===== config.mk =====
export PLATFORM = ihp-sg13g2
export DESIGN_NAME = ir_beam_emitter
export DESIGN_NICKNAME = d
export VERILOG_FILES = /design/src/rtl/ir_pkg.sv /design/src/rtl/ir_carrier_gen.sv /design/src/rtl/ir_beam_emitter.sv
export SDC_FILE = /design/constraint.sdc
export NUM_CORES = 1
export LEC_CHECK = 0
export BUFFER_PORTS_ARGS = -buffer_cell sg13g2_buf_4
export CAP_MARGIN = 25
export CORE_ASPECT_RATIO = 0.6
export CORE_MARGIN = 20
export CORE_UTILIZATION = 51
export DETAILED_ROUTE_END_ITERATION = 10
export PLACE_DENSITY = 0.78
export SLEW_MARGIN = 10
export SYNTH_ARGS = -nofsm -noshare
export SYNTH_HDL_FRONTEND = slang
export SYNTH_SLANG_ARGS = --single-unit

===== constraint.sdc =====
create_clock -name clk -period 1.5 [get_ports clk]
set_input_delay 0.45 -clock clk [delete_from_list [all_inputs] [get_ports clk]]
set_output_delay 0.45 -clock clk [all_outputs]
set_load 0.05 [all_outputs]

===== src/rtl/ir_pkg.sv =====
// Shared IR beam definitions: default clock/carrier rates, FSM state encoding
// and the carrier half-period helper used by the emitter and the sensor logic.
package ir_pkg;

    localparam int unsigned CLK_HZ_DEFAULT     = 32'd100_000_000;
    localparam int unsigned CARRIER_HZ_DEFAULT = 32'd38_000;

    typedef enum logic [1:0] {
        IDLE  = 2'd0,
        BURST = 2'd1,
        GAP   = 2'd2
    } ir_state_e;

    // Clocks per carrier half-period, truncated.
    function automatic int unsigned half_period(input int unsigned clk_hz,
                                                input int unsigned carrier_hz);
        return clk_hz / (32'd2 * carrier_hz);
    endfunction

endpackage


===== src/rtl/ir_carrier_gen.sv =====
// Carrier half-period prescaler: emits a one-clock half_tick_o every HALF_PERIOD
// clocks while running; clr_i restarts the phase so every burst begins identically.
module ir_carrier_gen
    import ir_pkg::*;
#(
    parameter int unsigned HALF_PERIOD = 32'd1315
) (
    input  logic clk,
    input  logic rst,
    input  logic clr_i,
    input  logic run_i,
    output logic half_tick_o,
    output logic tick_next_o
);

    localparam int unsigned          CNT_W   = (HALF_PERIOD > 32'd1) ? $clog2(HALF_PERIOD) : 32'd1;
    localparam logic [CNT_W-1:0]     CNT_MAX = CNT_W'(HALF_PERIOD - 32'd1);

    logic [CNT_W-1:0] cnt_q;
    logic [CNT_W-1:0] cnt_d;

    // Next prescaler value; held at zero while stopped or being cleared.
    always_comb begin
        cnt_d = cnt_q;
        if (clr_i || !run_i) begin
            cnt_d = CNT_W'(0);
        end else if (cnt_q == CNT_MAX) begin
            cnt_d = CNT_W'(0);
        end else begin
            cnt_d = cnt_q + CNT_W'(1);
        end
    end

    // tick_next_o lets the FSM register a strobe that lines up with the coming tick.
    assign half_tick_o = run_i && !clr_i && (cnt_q == CNT_MAX);
    assign tick_next_o = (cnt_d == CNT_MAX);

    // Prescaler register.
    always_ff @(posedge clk or posedge rst) begin
        if (rst) begin
            cnt_q <= CNT_W'(0);
        end else begin
            cnt_q <= cnt_d;
        end
    end

endmodule


===== src/rtl/ir_beam_emitter.sv =====
// IR break-beam emitter: carrier-modulated burst/gap sequencer with a sample
// strobe on the last clock of each burst and a wrapping completed-burst counter.
module ir_beam_emitter
    import ir_pkg::*;
#(
    parameter int unsigned CLK_HZ       = CLK_HZ_DEFAULT,
    parameter int unsigned CARRIER_HZ   = CARRIER_HZ_DEFAULT,
    parameter int unsigned BURST_CYCLES = 32'd20,
    parameter int unsigned GAP_CYCLES   = 32'd20
) (
    input  logic        clk,
    input  logic        rst,
    input  logic        enable,
    input  logic        start,
    output logic        tx_ir,
    output logic        burst_active,
    output logic        busy,
    output logic        sample_strobe,
    output logic [15:0] burst_count
);

    localparam int unsigned HALF_PERIOD = half_period(CLK_HZ, CARRIER_HZ);
    localparam int unsigned MAX_CYCLES  = (BURST_CYCLES > GAP_CYCLES) ? BURST_CYCLES : GAP_CYCLES;
    localparam int unsigned HC_W        = (MAX_CYCLES > 32'd1) ? $clog2(32'd2 * MAX_CYCLES) : 32'd1;
    localparam logic [HC_W-1:0] BURST_LAST = HC_W'(32'd2 * BURST_CYCLES - 32'd1);
    localparam logic [HC_W-1:0] GAP_LAST   = HC_W'(32'd2 * GAP_CYCLES - 32'd1);

    ir_state_e        state_q, state_d;
    logic [HC_W-1:0]  hcnt_q, hcnt_d;
    logic             tx_q, tx_d;
    logic [15:0]      burst_count_q, burst_count_d;
    logic             burst_active_q, busy_q, strobe_q;
    logic             launch_s;
    logic             half_tick_s;
    logic             tick_next_s;

    ir_carrier_gen #(
        .HALF_PERIOD (HALF_PERIOD)
    ) u_carrier (
        .clk         (clk),
        .rst         (rst),
        .clr_i       (launch_s),
        .run_i       (state_q != IDLE),
        .half_tick_o (half_tick_s),
        .tick_next_o (tick_next_s)
    );

    // Burst/gap sequencing: lengths are counted in carrier half-periods.
    always_comb begin
        state_d       = state_q;
        hcnt_d        = hcnt_q;
        tx_d          = tx_q;
        burst_count_d = burst_count_q;
        launch_s      = 1'b0;
        case (state_q)
            IDLE: begin
                tx_d   = 1'b0;
                hcnt_d = HC_W'(0);
                if (enable || start) begin
                    state_d  = BURST;
                    tx_d     = 1'b1;
                    launch_s = 1'b1;
                end else begin
                    state_d = IDLE;
                end
            end
            BURST: begin
                if (!half_tick_s) begin
                    state_d = BURST;
                end else if (hcnt_q == BURST_LAST) begin
                    state_d       = GAP;
                    hcnt_d        = HC_W'(0);
                    tx_d          = 1'b0;
                    burst_count_d = burst_count_q + 16'd1;
                end else begin
                    hcnt_d = hcnt_q + HC_W'(1);
                    tx_d   = ~tx_q;
                end
            end
            GAP: begin
                tx_d = 1'b0;
                if (!half_tick_s) begin
                    state_d = GAP;
                end else if (hcnt_q == GAP_LAST) begin
                    hcnt_d = HC_W'(0);
                    if (enable) begin
                        state_d = BURST;
                        tx_d    = 1'b1;
                    end else begin
                        state_d = IDLE;
                    end
                end else begin
                    hcnt_d = hcnt_q + HC_W'(1);
                end
            end
            default: begin
                state_d = IDLE;
                hcnt_d  = HC_W'(0);
                tx_d    = 1'b0;
            end
        endcase
    end

    // State, counters and registered outputs; strobe is registered one clock early.
    always_ff @(posedge clk or posedge rst) begin
        if (rst) begin
            state_q        <= IDLE;
            hcnt_q         <= HC_W'(0);
            tx_q           <= 1'b0;
            burst_count_q  <= 16'd0;
            burst_active_q <= 1'b0;
            busy_q         <= 1'b0;
            strobe_q       <= 1'b0;
        end else begin
            state_q        <= state_d;
            hcnt_q         <= hcnt_d;
            tx_q           <= tx_d;
            burst_count_q  <= burst_count_d;
            burst_active_q <= (state_d == BURST);
            busy_q         <= (state_d != IDLE);
            strobe_q       <= (state_d == BURST) && tick_next_s && (hcnt_d == BURST_LAST);
        end
    end

    assign tx_ir         = tx_q;
    assign burst_active  = burst_active_q;
    assign busy          = busy_q;
    assign sample_strobe = strobe_q;
    assign burst_count   = burst_count_q;

endmodule


Word-level counts from Yosys, hierarchy flattened
Index checks and enable logic that the tools add are counted.

cells by class
  equality and inequality tests = 8
  add/sub/neg operators = 3
  mux-type cells = 20
  reductions and logical operators = 13
  bitwise gates (word level) = 1

operator list
  cell                     count
  $eq A11 B11 Y1 const B   2
  $mux W11                 2
  $mux W6                  3
  $add A16 B1 Y16 const B  1
  $eq A6 B6 Y1 const B     2
  $add A11 B1 Y11 const B  1
  $mux W1                  9
  $mux W2                  4
  $add A6 B1 Y6 const B    1
  $pmux W2 S3              1
  $eq A2 B1 Y1 const B     2
  $logic_and A1 B1 Y1      4
  $reduce_bool A2 Y1       2
  $pmux W1 S3              1
  $reduce_and A3 Y1        1
  $eq A2 B2 Y1 const B     1
  $logic_not A1 Y1         2
  $logic_not A2 Y1         1
  $logic_or A1 B1 Y1       2
  $ne A2 B2 Y1 const B     1
  $reduce_or A2 Y1         1
  $not A1 Y1               1

storage, ports and cells
  register bits = 39
  input port bits = 4

Longest topological paths before layout
Gate-level depths: netlist of run 1.

  depth after elaboration = 11
  mapped depth = 6
  gate-level depth less buffers = 5

Hierarchy
Synthesis of run 1 repeated with hierarchy kept, for this count alone.

unflattened totals
  cell total of the unflattened synthesis = 186
  area, all modules = 3432.8 sq um

modules (own cells, without submodules)
  module           times used  cells an instance  area an instance (sq um)  seq. area each (sq um)
  ir_beam_emitter  1           118                2331.5                    1322.7
  ir_carrier_gen   1           68                 1101.3                    538.9

Worst setup path before layout of run 1
OpenSTA, ideal clock, no wires.

  path type = register to register
  start = register burst_active (netlist name)
  end = register burst_count_q[11] (netlist: burst_count[11])
  arrival = 1.389 ns
  path buffers = 1
  required time = 1.370 ns
  path slack = -0.020 ns
  cell stages (with the launch flop) = 7
  cells stage by stage = dfrbpq_1 > buf_2 > nor2b_1 > nand4_1 > nor4_2 > nand4_1 > xnor2_1

RTL lines
  what                  line                    RTL
  to (signal assigned)  ir_beam_emitter.sv:118  burst_count_q <= burst_count_d;
  to (decl)             ir_beam_emitter.sv:31   logic [15:0] burst_count_q, burst_count_d;

Final worst setup path of run 1
  start = register u_carrier.cnt_q[2]
  end = register burst_count_q[11] (netlist: burst_count[11])

between the ends
  cells in the longest elaborated chain, start to end = 3

RTL lines
  what                         line                  RTL
  from (decl)                  ir_carrier_gen.sv:19  logic [CNT_W-1:0] cnt_q;
  from (signal assigned)       ir_carrier_gen.sv:43  cnt_q <= cnt_d;
  $eq A11 B11 Y1               ir_carrier_gen.sv:35  assign half_tick_o = run_i && !clr_i && (cnt_q == CNT_MAX);
  $logic_and A1 B1 Y1          ir_carrier_gen.sv:35
  $reduce_and A3 Y1 (no line)  n/a

No other way between the ends.
A chain may end at the register's enable or synchronous reset.

==> impl_metrics.tcl, run 1 <==
set metrics [dict create \
    status "completed" \
    slew-limit-headroom_pct 89.34 \
    multiInputGateArea_sq_um 1468 \
    r2r_cells 6 \
    worstMarginPinSlew_ps 267.3 \
    synth_cell_types 28 \
    cp.required_ps 1610 \
    clock_latency_ps 230 \
    n_antenna_cell 0 \
    maxCapViolCount 0 \
    die_w_microns 145.3 \
    fin_crit_sh_pct 95.63 \
    drv_fanout 0 \
    setup_viol 0 \
    htreeDepth 3 \
    grt_usage_pct 5.951 \
    hold_viol_final 0 \
    r2r_setup_slack_ps 70 \
    synthesis.nets 189 \
    slew_viol_final 0 \
    clock-sinks 38 \
    tritoncts "done" \
    drc_errors 0 \
    cts_buffers 9 \
    clock.fmax_mhz 697.1 \
    cp.arrival_ps 1540 \
    n_tap_cell 0 \
    synth-seq-area-share_pct 54.90 \
    path_cells "or4_1, or4_1, nor4_2, buf_2, nand4_1, xnor2_1" \
    r2r-end "burst_count[11]" \
    yosysWarnings 1 \
    cpMaxStageDelayCell "or4_1" \
    synthFlopType "dfrbpq_1" \
    holdPathStages 1 \
    whs_endpoint "burst_count[15]" \
    p_leak_nw 166.8 \
    mostFrequentLayoutCells "dfrbpq_1, buf_4, nor2_1" \
    final_common_cell "dfrbpq_1" \
    crit_family "simple AND/OR/NAND/NOR gates" \
    vias 1493 \
    ctsHoldBuffers 0 \
    cellPowerDensity_nw_per_um2 540.6 \
    ff_latch_area_sq_um 1863 \
    grt_pass1_wl_microns 9972 \
    synthCells 185 \
    drive_gt1_share_pct 16.46 \
    critPathLaunchType "flop" \
    io_pins 24 \
    min_from "burst_count[15]" \
    worst-path-buf-inv 1 \
    ir_worst_vdd_mv 4.902 \
    cp_max_fo 8 \
    dpl.cell_count 221 \
    fillerInstances 319 \
    port_buffers 23 \
    num_rows 16 \
    dr.pass1.iters 4 \
    grt_pass1_vias 1610 \
    synth.ff_latch_count 38 \
    initial_core_util_pct 53.58 \
    nNetsFinal 236 \
    cts-root-buf "buf_4" \
    viasPerCell 6.300 \
    overflow 0 \
    drt_iter0_drc 65 \
    crit_path_end_kind "flop" \
    drt_wl_total_microns 6128 \
    cpMostUsedCell "or4_1" \
    gp_congestion 0.5185 \
    die_h_microns 103.2 \
    final_antenna_net_count 0 \
    area_growth_pct 18.03 \
    antenna_found_initial 0 \
    r2r-start "u_carrier.cnt_q[2]" \
    netlist_area_sq_um 3391 \
    setup_tns_ps 0 \
    final_cells 237 \
    hold_class "reg2reg" \
    dpl.hpwl_microns 4738 \
    synth.avg_cell_area_sq_um 18.33 \
    crit_type "reg2reg" \
    slowest_delay_ps 270 \
    cts_buffer_depth 2 \
    coreArea_sq_um 6329 \
    clock_skew_ps 6.932 \
    wl_per_cell_microns 25.86 \
    die-area_sq_um 14990 \
    grt_max_degree 9 \
    period_needed_ps 1434 \
    path_clk_slew_ps 40 \
]
==> cells by family (layout without fill, tap and decap cells) <==
kind of cell / Yosys count / in the layout / share of synthesized area, %
flops: 38 / 38 / 54.90
compound gates: 16 / 16 / 4.761
simple gates: 94 / 94 / 26.75
xor+xnor: 27 / 27 / 11.56
buf+inv: 10 / 62 / 2.033
==> through the flow <==
stage / hold slack, ps / utilization (%) / total power (W) / setup slack (ps) / cell area [sq um]
finish: 296.3 / 63.25 / 0.002164 / 65.53 / 4003
global route: 306.1 / 63.25 / 0.002241 / -1.216 / 4003
CTS: 299.1 / 63.13 / 0.002178 / 30.16 / 3995
detailed placement: 286.4 / 60.29 / 0.001676 / 2.069 / 3816
global placement: 278.4 / 60.29 / 0.001661 / 84.86 / 3816
floorplan: 290.3 / - / 0.001626 / 25.31 / 3393
==> registers in the layout (all words and copies together) (netlist names) <==
signal	flops
burst_active	1
burst_count	16
busy	1
hcnt_q	6
sample_strobe	1
state_q	1
tx_ir	1
u_carrier.cnt_q	11
==> worst max path at each step <==
stage	start	slack (ps)	depth (start not counted)	to
final	u_carrier.cnt_q[2]	70	6	burst_count[11]
after CTS	u_carrier.cnt_q[2]	30	6	burst_count[11]
after global placement	u_carrier.cnt_q[2]	80	6	burst_count[11]
after global routing	hcnt_q[2]	-1	6	burst_count[11]
after detailed placement	u_carrier.cnt_q[2]	2	6	burst_count[11]
after floorplan	burst_active	30	6	burst_count[11]
==> cell type report <==
type | count | share of cell area, %
sequential | 38 | 46.55
multi-input combinational | 137 | 36.67
timing repair buffer | 39 | 11.38
clock buffer | 14 | 4.170
inverter | 7 | 0.9519
clock inverter | 2 | 0.2720
==> Yosys cell counts (all sizes together) (2+ instances only) <==
master	count	area, sq um
a21oi	5	45.36
a221oi	2	29.03
and2	3	27.22
and4	6	87.09
buf	3	30.84
dfrbpq	38	1862
inv	7	38.10
nand2	10	72.58
nand2b	8	72.58
nand3	12	108.9
nand3b	3	38.10
nand4	6	65.32
nor2	19	137.9
nor2b	8	72.58
nor3	6	54.43
nor4	4	65.32
o21ai	7	63.50
or2	4	36.29
or4	3	43.55
xnor2	17	246.8
xor2	10	145.2
==> where the power goes <==
part	internal [W]	total (W)	switching [W]
clock network	0.000261	0.000503	0.000242
registers	0.00146	0.00152	0.0000572
logic	0.0000657	0.000140	0.0000742
total	0.00179	0.00216	0.000373
==> repair_timing <==
| item | in CTS | in global routing |
|---|---|---|
| gates resized for setup | 1 | 1 |
| endpoints found under the setup margin | 1 | 5 |
| setup buffers | 0 | 0 |
| pin swaps | 0 | 2 |
==> metal layers <==
layer	GRT usage, %	routed length [microns]	vias up
Metal5	0	0	-
Metal4	0	84	0
Metal3	9.861	2816	27
Metal2	14.52	3228	696
Metal1	-	-	770
(Power assumes the default switching activity.)
==> run 2, diff against run 1 <==
--- a/config.mk
+++ b/config.mk
@@ -12,6 +12,7 @@
 export CORE_UTILIZATION = 51
 export DETAILED_ROUTE_END_ITERATION = 10
 export PLACE_DENSITY = 0.78
+export SETUP_SLACK_MARGIN = 0.2
 export SLEW_MARGIN = 10
 export SYNTH_ARGS = -nofsm -noshare
 export SYNTH_HDL_FRONTEND = slang
==> impl_metrics.tcl, run 2 (same netlist as run 1, synthesis figures left out) <==
set metrics [dict create \
    io_pins 24 \
    cp.required_ps 1610 \
    p_leak_nw 154.0 \
    drv_fanout 0 \
    dpl.hpwl_microns 4606 \
    die-area_sq_um 14990 \
    grt_pass1_vias 1660 \
    rsz0062_at_grt "true" \
    htreeDepth 3 \
    crit_path_end_kind "flop" \
    largest_register_ffs 16 \
    die_w_microns 145.3 \
    initial_core_util_pct 53.58 \
    area_growth_pct 28.84 \
    wl_per_cell_microns 25.54 \
    path_clk_slew_ps 40 \
    crit_family "simple AND/OR/NAND/NOR gates" \
    crit_type "reg2reg" \
    cp.arrival_ps 1530 \
    antenna_found_initial 0 \
    cpMostUsedCell "buf_2" \
    clock.fmax_mhz 704.3 \
    coreArea_sq_um 6329 \
    hold_viol_final 0 \
    final_antenna_net_count 0 \
    cts_buffers 9 \
    n_antenna_cell 0 \
    r2r_cells 7 \
    drc_errors 0 \
    setup_tns_ps 0 \
    slew_viol_final 0 \
    top_layer "Metal4" \
    setup_viol 0 \
    hold_class "reg2reg" \
    path_depth 7 \
    cts-root-buf "buf_4" \
    clock-sinks 38 \
    ir_worst_vdd_mv 4.077 \
    holdPathStages 1 \
    postLayoutCoreUtil_pct 69.04 \
    critPathLaunchType "flop" \
    wl_metal2_microns 3434 \
    slowest_delay_ps 220 \
    hold_ws_ps 282.4 \
    cpMaxStageDelayCell "or4_1" \
    port_buffers 23 \
    die_h_microns 103.2 \
    overflow 0 \
    maxCapViolCount 0 \
    drt_iter0_drc 156 \
    final_common_cell "buf_1" \
    num_rows 16 \
    slew-limit-headroom_pct 89.15 \
    fin_crit_sh_pct 94.66 \
    wl_metal4_microns 349 \
    dr.pass1.iters 4 \
    drive_gt1_share_pct 25.46 \
    grt_max_degree 9 \
    route.metal3.wl_microns 3136 \
    path_cells "or4_1, buf_2, nor4_2, buf_2, nand3_1, a221oi_1, buf_1" \
    cellPowerDensity_nw_per_um2 509.6 \
    p_total_w 0.002227 \
    cp_max_fo 4 \
    drt_wl_total_microns 6920 \
    cts_buffer_depth 2 \
    vias 1738 \
    nNetsFinal 270 \
    clock_latency_ps 230 \
    status "completed" \
    grt_usage_pct 6.085 \
    clock_skew_ps 9.186 \
    worst-path-buf-inv 3 \
    tritoncts "done" \
    period_needed_ps 1420 \
    gp_congestion 0.5428 \
    grt_pass1_wl_microns 10400 \
    viasPerCell 6.413 \
    n_tap_cell 0 \
    worstMarginPinSlew_ps 272.1 \
    mostFrequentLayoutCells "buf_1, buf_4, dfrbpq_1" \
]
==> run 2: cell types whose count changed in the layout (fill, tap and decap cells not counted), moves of 2 or more <==
cell | before | now
buf_8 | 0 | 2
nor2_1 | 19 | 17
nand2_2 | 0 | 2
buf_1 | 18 | 45
buf_2 | 3 | 7
dfrbpq_1 | 37 | 27
nor3_1 | 5 | 3
nor2_2 | 0 | 2
dfrbpq_2 | 1 | 11
nor2b_2 | 0 | 3
nor3_2 | 1 | 3
nor2b_1 | 8 | 5
nand2_1 | 10 | 8
==> run 2: final timing paths <==
path / slack [ps] / from / endpoint
max: 80 / u_carrier.cnt_q[4] / burst_active
min: 280 / burst_count[15] / burst_count[15]
max reg2reg: 80 / u_carrier.cnt_q[4] / burst_active
min reg2reg: 280 / burst_count[15] / burst_count[15]
max in group asynchronous: 690 / rst / burst_count[6]
min in group asynchronous: 500 / rst / hcnt_q[0]
==> run 2: repair_timing <==
item / CTS / global route
hold endpoints to repair: 0 / 0
hold buffers: 0 / 0
gates resized for setup: 8 / 20
setup buffers: 16 / 22
gates cloned: 0 / 0
pin swaps: 9 / 23
endpoints found under the setup margin: 19 / 22
==> run 2: through the flow <==
step	cells	cell area (sq um)	worst slack [ps]
floorplan	185	3420	103.1
global placement	217	3798	116.6
detailed placement	217	3798	37.13
CTS	249	4111	167.9
global route	271	4369	43.34
finish	271	4369	80.06
==> run 2: final cells by class <==
| cell class | instances | area, sq um |
|---|---|---|
| Clock buffer | 14 | 166.9 |
| Fill cell | 277 | 1960 |
| Sequential cell | 38 | 1882 |
| Clock inverter | 2 | 10.89 |
| Timing Repair Buffer | 73 | 749.3 |
| Multi-Input combinational cell | 137 | 1520 |
| Inverter | 7 | 39.92 |
==> run 2: power by group <==
group,switching [W],internal [W]
Combinational,0.000117,0.0000942
Clock,0.000248,0.000261
Sequential,0.0000315,0.00147
==> run 2: per-layer routing <==
layer   GRT usage [%]  up-vias
Metal1              -      839
Metal2          14.93      822
Metal3          10.02       77
Metal4              0        0
Metal5              0        -
==> run 2: worst reg2reg max path, delay by kind of cell, from the launching register on <==
| family | cells | stage delay, ps |
|---|---|---|
| AND/OR/NAND/NOR | 3 | 550 |
| buffers and inverters | 3 | 350 |
| AO/OA/AOI/OAI | 1 | 210 |
| flip-flops | 1 | 190 |
==> run 3, diff against run 2 <==
--- a/config.mk
+++ b/config.mk
@@ -5,14 +5,15 @@
 export SDC_FILE = /design/constraint.sdc
 export NUM_CORES = 1
 export LEC_CHECK = 0
+export ABC_AREA = 1
 export BUFFER_PORTS_ARGS = -buffer_cell sg13g2_buf_4
 export CAP_MARGIN = 25
 export CORE_ASPECT_RATIO = 0.6
 export CORE_MARGIN = 20
-export CORE_UTILIZATION = 51
+export CORE_UTILIZATION = 52
 export DETAILED_ROUTE_END_ITERATION = 10
-export PLACE_DENSITY = 0.78
-export SETUP_SLACK_MARGIN = 0.2
+export PLACE_DENSITY = 0.79
+export SETUP_SLACK_MARGIN = 0.05
 export SLEW_MARGIN = 10
 export SYNTH_ARGS = -nofsm -noshare
 export SYNTH_HDL_FRONTEND = slang
==> impl_metrics.tcl, run 3 <==
set metrics [dict create \
    netlist_area_sq_um 3593 \
    overflow 0 \
    drive_gt1_share_pct 26.14 \
    cellPowerDensity_nw_per_um2 417.7 \
    hold_class "reg2reg" \
    multiInputGateArea_sq_um 1573 \
    n_antenna_cell 0 \
    rsz0062_at_grt "true" \
    gp_congestion 0.4849 \
    place_area_sq_um 4035 \
    grt_pass1_wl_microns 10530 \
    num_rows 16 \
    synthFlopType "dfrbpq_1" \
    critPathLaunchType "flop" \
    n_tap_cell 0 \
    area_growth_pct 21.46 \
    synthesis.nets 249 \
    crit_path_end_kind "flop" \
    slew-limit-headroom_pct 90.85 \
    period_needed_ps 1468 \
    synth-seq-area-share_pct 51.82 \
    switching_share_pct 13.44 \
    synth.ff_latch_count 38 \
    cts_buffers 9 \
    final_antenna_net_count 0 \
    synth_area_leaders "dfrbpq_1, nand2_1, nor2_1" \
    yosysWarnings 1 \
    worstMarginPinSlew_ps 229.4 \
    slew_viol_final 0 \
    nNetsFinal 310 \
    largest_register_ffs 16 \
    status "completed" \
    ir_worst_vdd_mv 5.705 \
    grt_pass1_vias 1803 \
    io_pins 24 \
    synth_common_cells "nand2_1, dfrbpq_1, inv_1" \
    drt_wl_total_microns 6626 \
    viasPerCell 5.706 \
    die_h_microns 104.4 \
    path_clk_slew_ps 40 \
    clock.fmax_mhz 681.2 \
    cts_buffer_depth 2 \
    ff_latch_area_sq_um 1876 \
    fin_crit_sh_pct 97.87 \
    dpl.hpwl_microns 5188 \
    drv_fanout 0 \
    grt_max_degree 9 \
    tritoncts "done" \
    power.switching_w 0.0002449 \
    initial_core_util_pct 55.49 \
    setup_viol 0 \
    cts-root-buf "buf_4" \
    synth.avg_cell_area_sq_um 14.66 \
    wl_per_cell_microns 21.65 \
    crit_type "reg2reg" \
    final_common_cell "nand2_1" \
    power_frac_seq_pct 73.9 \
    cp.arrival_ps 1580 \
    drt_iter0_drc 99 \
    antenna_found_initial 0 \
    vias 1746 \
    coreArea_sq_um 6474 \
    die_w_microns 147.3 \
    htreeDepth 3 \
    yosysTopAreaCellShare_pct 51.82 \
    p_leak_nw 155.6 \
    die-area_sq_um 15380 \
    drc_errors 0 \
    mostFrequentLayoutCells "nand2_1, inv_1, buf_4" \
    cp_max_fo 4 \
    grt_usage_pct 6.283 \
    synth_cell_types 26 \
    clockPowerShare_pct 24.9 \
    internal_power_w 0.001578 \
    synth_most_common_cell "nand2_1" \
    fillerInstances 321 \
    clock_skew_ps 4.516 \
    port_buffers 23 \
    pwr-share-comb_pct 1.2 \
    postLayoutCoreUtil_pct 67.40 \
    synthCells 245 \
    cp.required_ps 1610 \
    clock_latency_ps 230 \
    hold_viol_final 0 \
    ctsHoldBuffers 0 \
    fin_area_sq_um 4364 \
    dr.pass1.iters 4 \
    maxCapViolCount 0 \
    clock-sinks 38 \
    yosys.area.top_type "dfrbpq_1" \
    p_total_w 0.001823 \
]
## run 3: metrics by stage
step,worst slack (ps),instances,TNS [ps],hold slack [ps]
CTS,47.46,295,0,308.7
detailed placement,5.422,283,0,293.3
finish,31.95,306,0,296.9
floorplan,94.26,245,0,296.0
global route,-72.86,306,-175.6,305.8
global placement,71.89,283,0,292.3
## run 3: cell families after synthesis
logic type                after synthesis  synth area share, %
AOI/OAI and AO/OA                      14                3.735
xor gates and xnor gates               10                4.040
and+or+nand+nor                       144                34.04
DFF                                    38                51.82
buffers and inverters                  39                6.364
## run 3: critical path, stage by stage, from the launching register on
cell and delay, ps:
dfrbpq_2 210, inv_2 40, nand3_1 170, inv_2 70, nand3_1 120, nor3_2 120, nand3_1 150, inv_2 60
nand2_2 70, nor3_2 180, nand3_1 130, nand2_1 50
## run 3: power groups by stage
stage / logic, W / registers [W] / clock network, W
global route: 0.0000241 / 0.00135 / 0.000502
detailed placement: 0.0000222 / 0.00136 / 0
finish: 0.0000219 / 0.00135 / 0.000453
CTS: 0.0000225 / 0.00134 / 0.000465
global placement: 0.0000215 / 0.00136 / 0
floorplan: 0.00000943 / 0.00136 / 0
## run 3: worst paths after layout
path	startpoint	cells after the start	slack, ps	end
setup / recovery	u_carrier.cnt_q[9]	11	30	burst_count[15]
hold / removal	u_carrier.cnt_q[0]	1	300	u_carrier.cnt_q[0]
setup reg to reg	u_carrier.cnt_q[9]	11	30	burst_count[15]
hold reg to reg	u_carrier.cnt_q[0]	1	300	u_carrier.cnt_q[0]
max in group asynchronous	rst	3	650	burst_count[11]
min in group asynchronous	rst	3	670	burst_count[8]
## run 3: final cells by class
| cell class | instances | area share (%) |
|---|---|---|
| Timing Repair Buffer | 51 | 12.60 |
| Clock buffer | 9 | 2.994 |
| Sequential cell | 38 | 42.99 |
| Clock inverter | 2 | 0.2495 |
| Multi-Input combinational cell | 168 | 36.05 |
| Inverter | 38 | 5.114 |
## run 3: routing by layer
| layer | vias up | GRT usage, % | wire length (microns) |
|---|---|---|---|
| Metal4 | 2 | 0 | 129 |
| Metal2 | 799 | 14.05 | 3113 |
| Metal3 | 21 | 11.38 | 3379 |
| Metal5 | - | 0 | 3 |
| Metal1 | 924 | - | - |
## run 3: repair_timing
item / in CTS / in global routing
resized for setup: 1 / 30
setup buffers: 1 / 11
pin swaps: 0 / 18
cloned: 0 / 0
endpoints found under the setup margin: 1 / 7
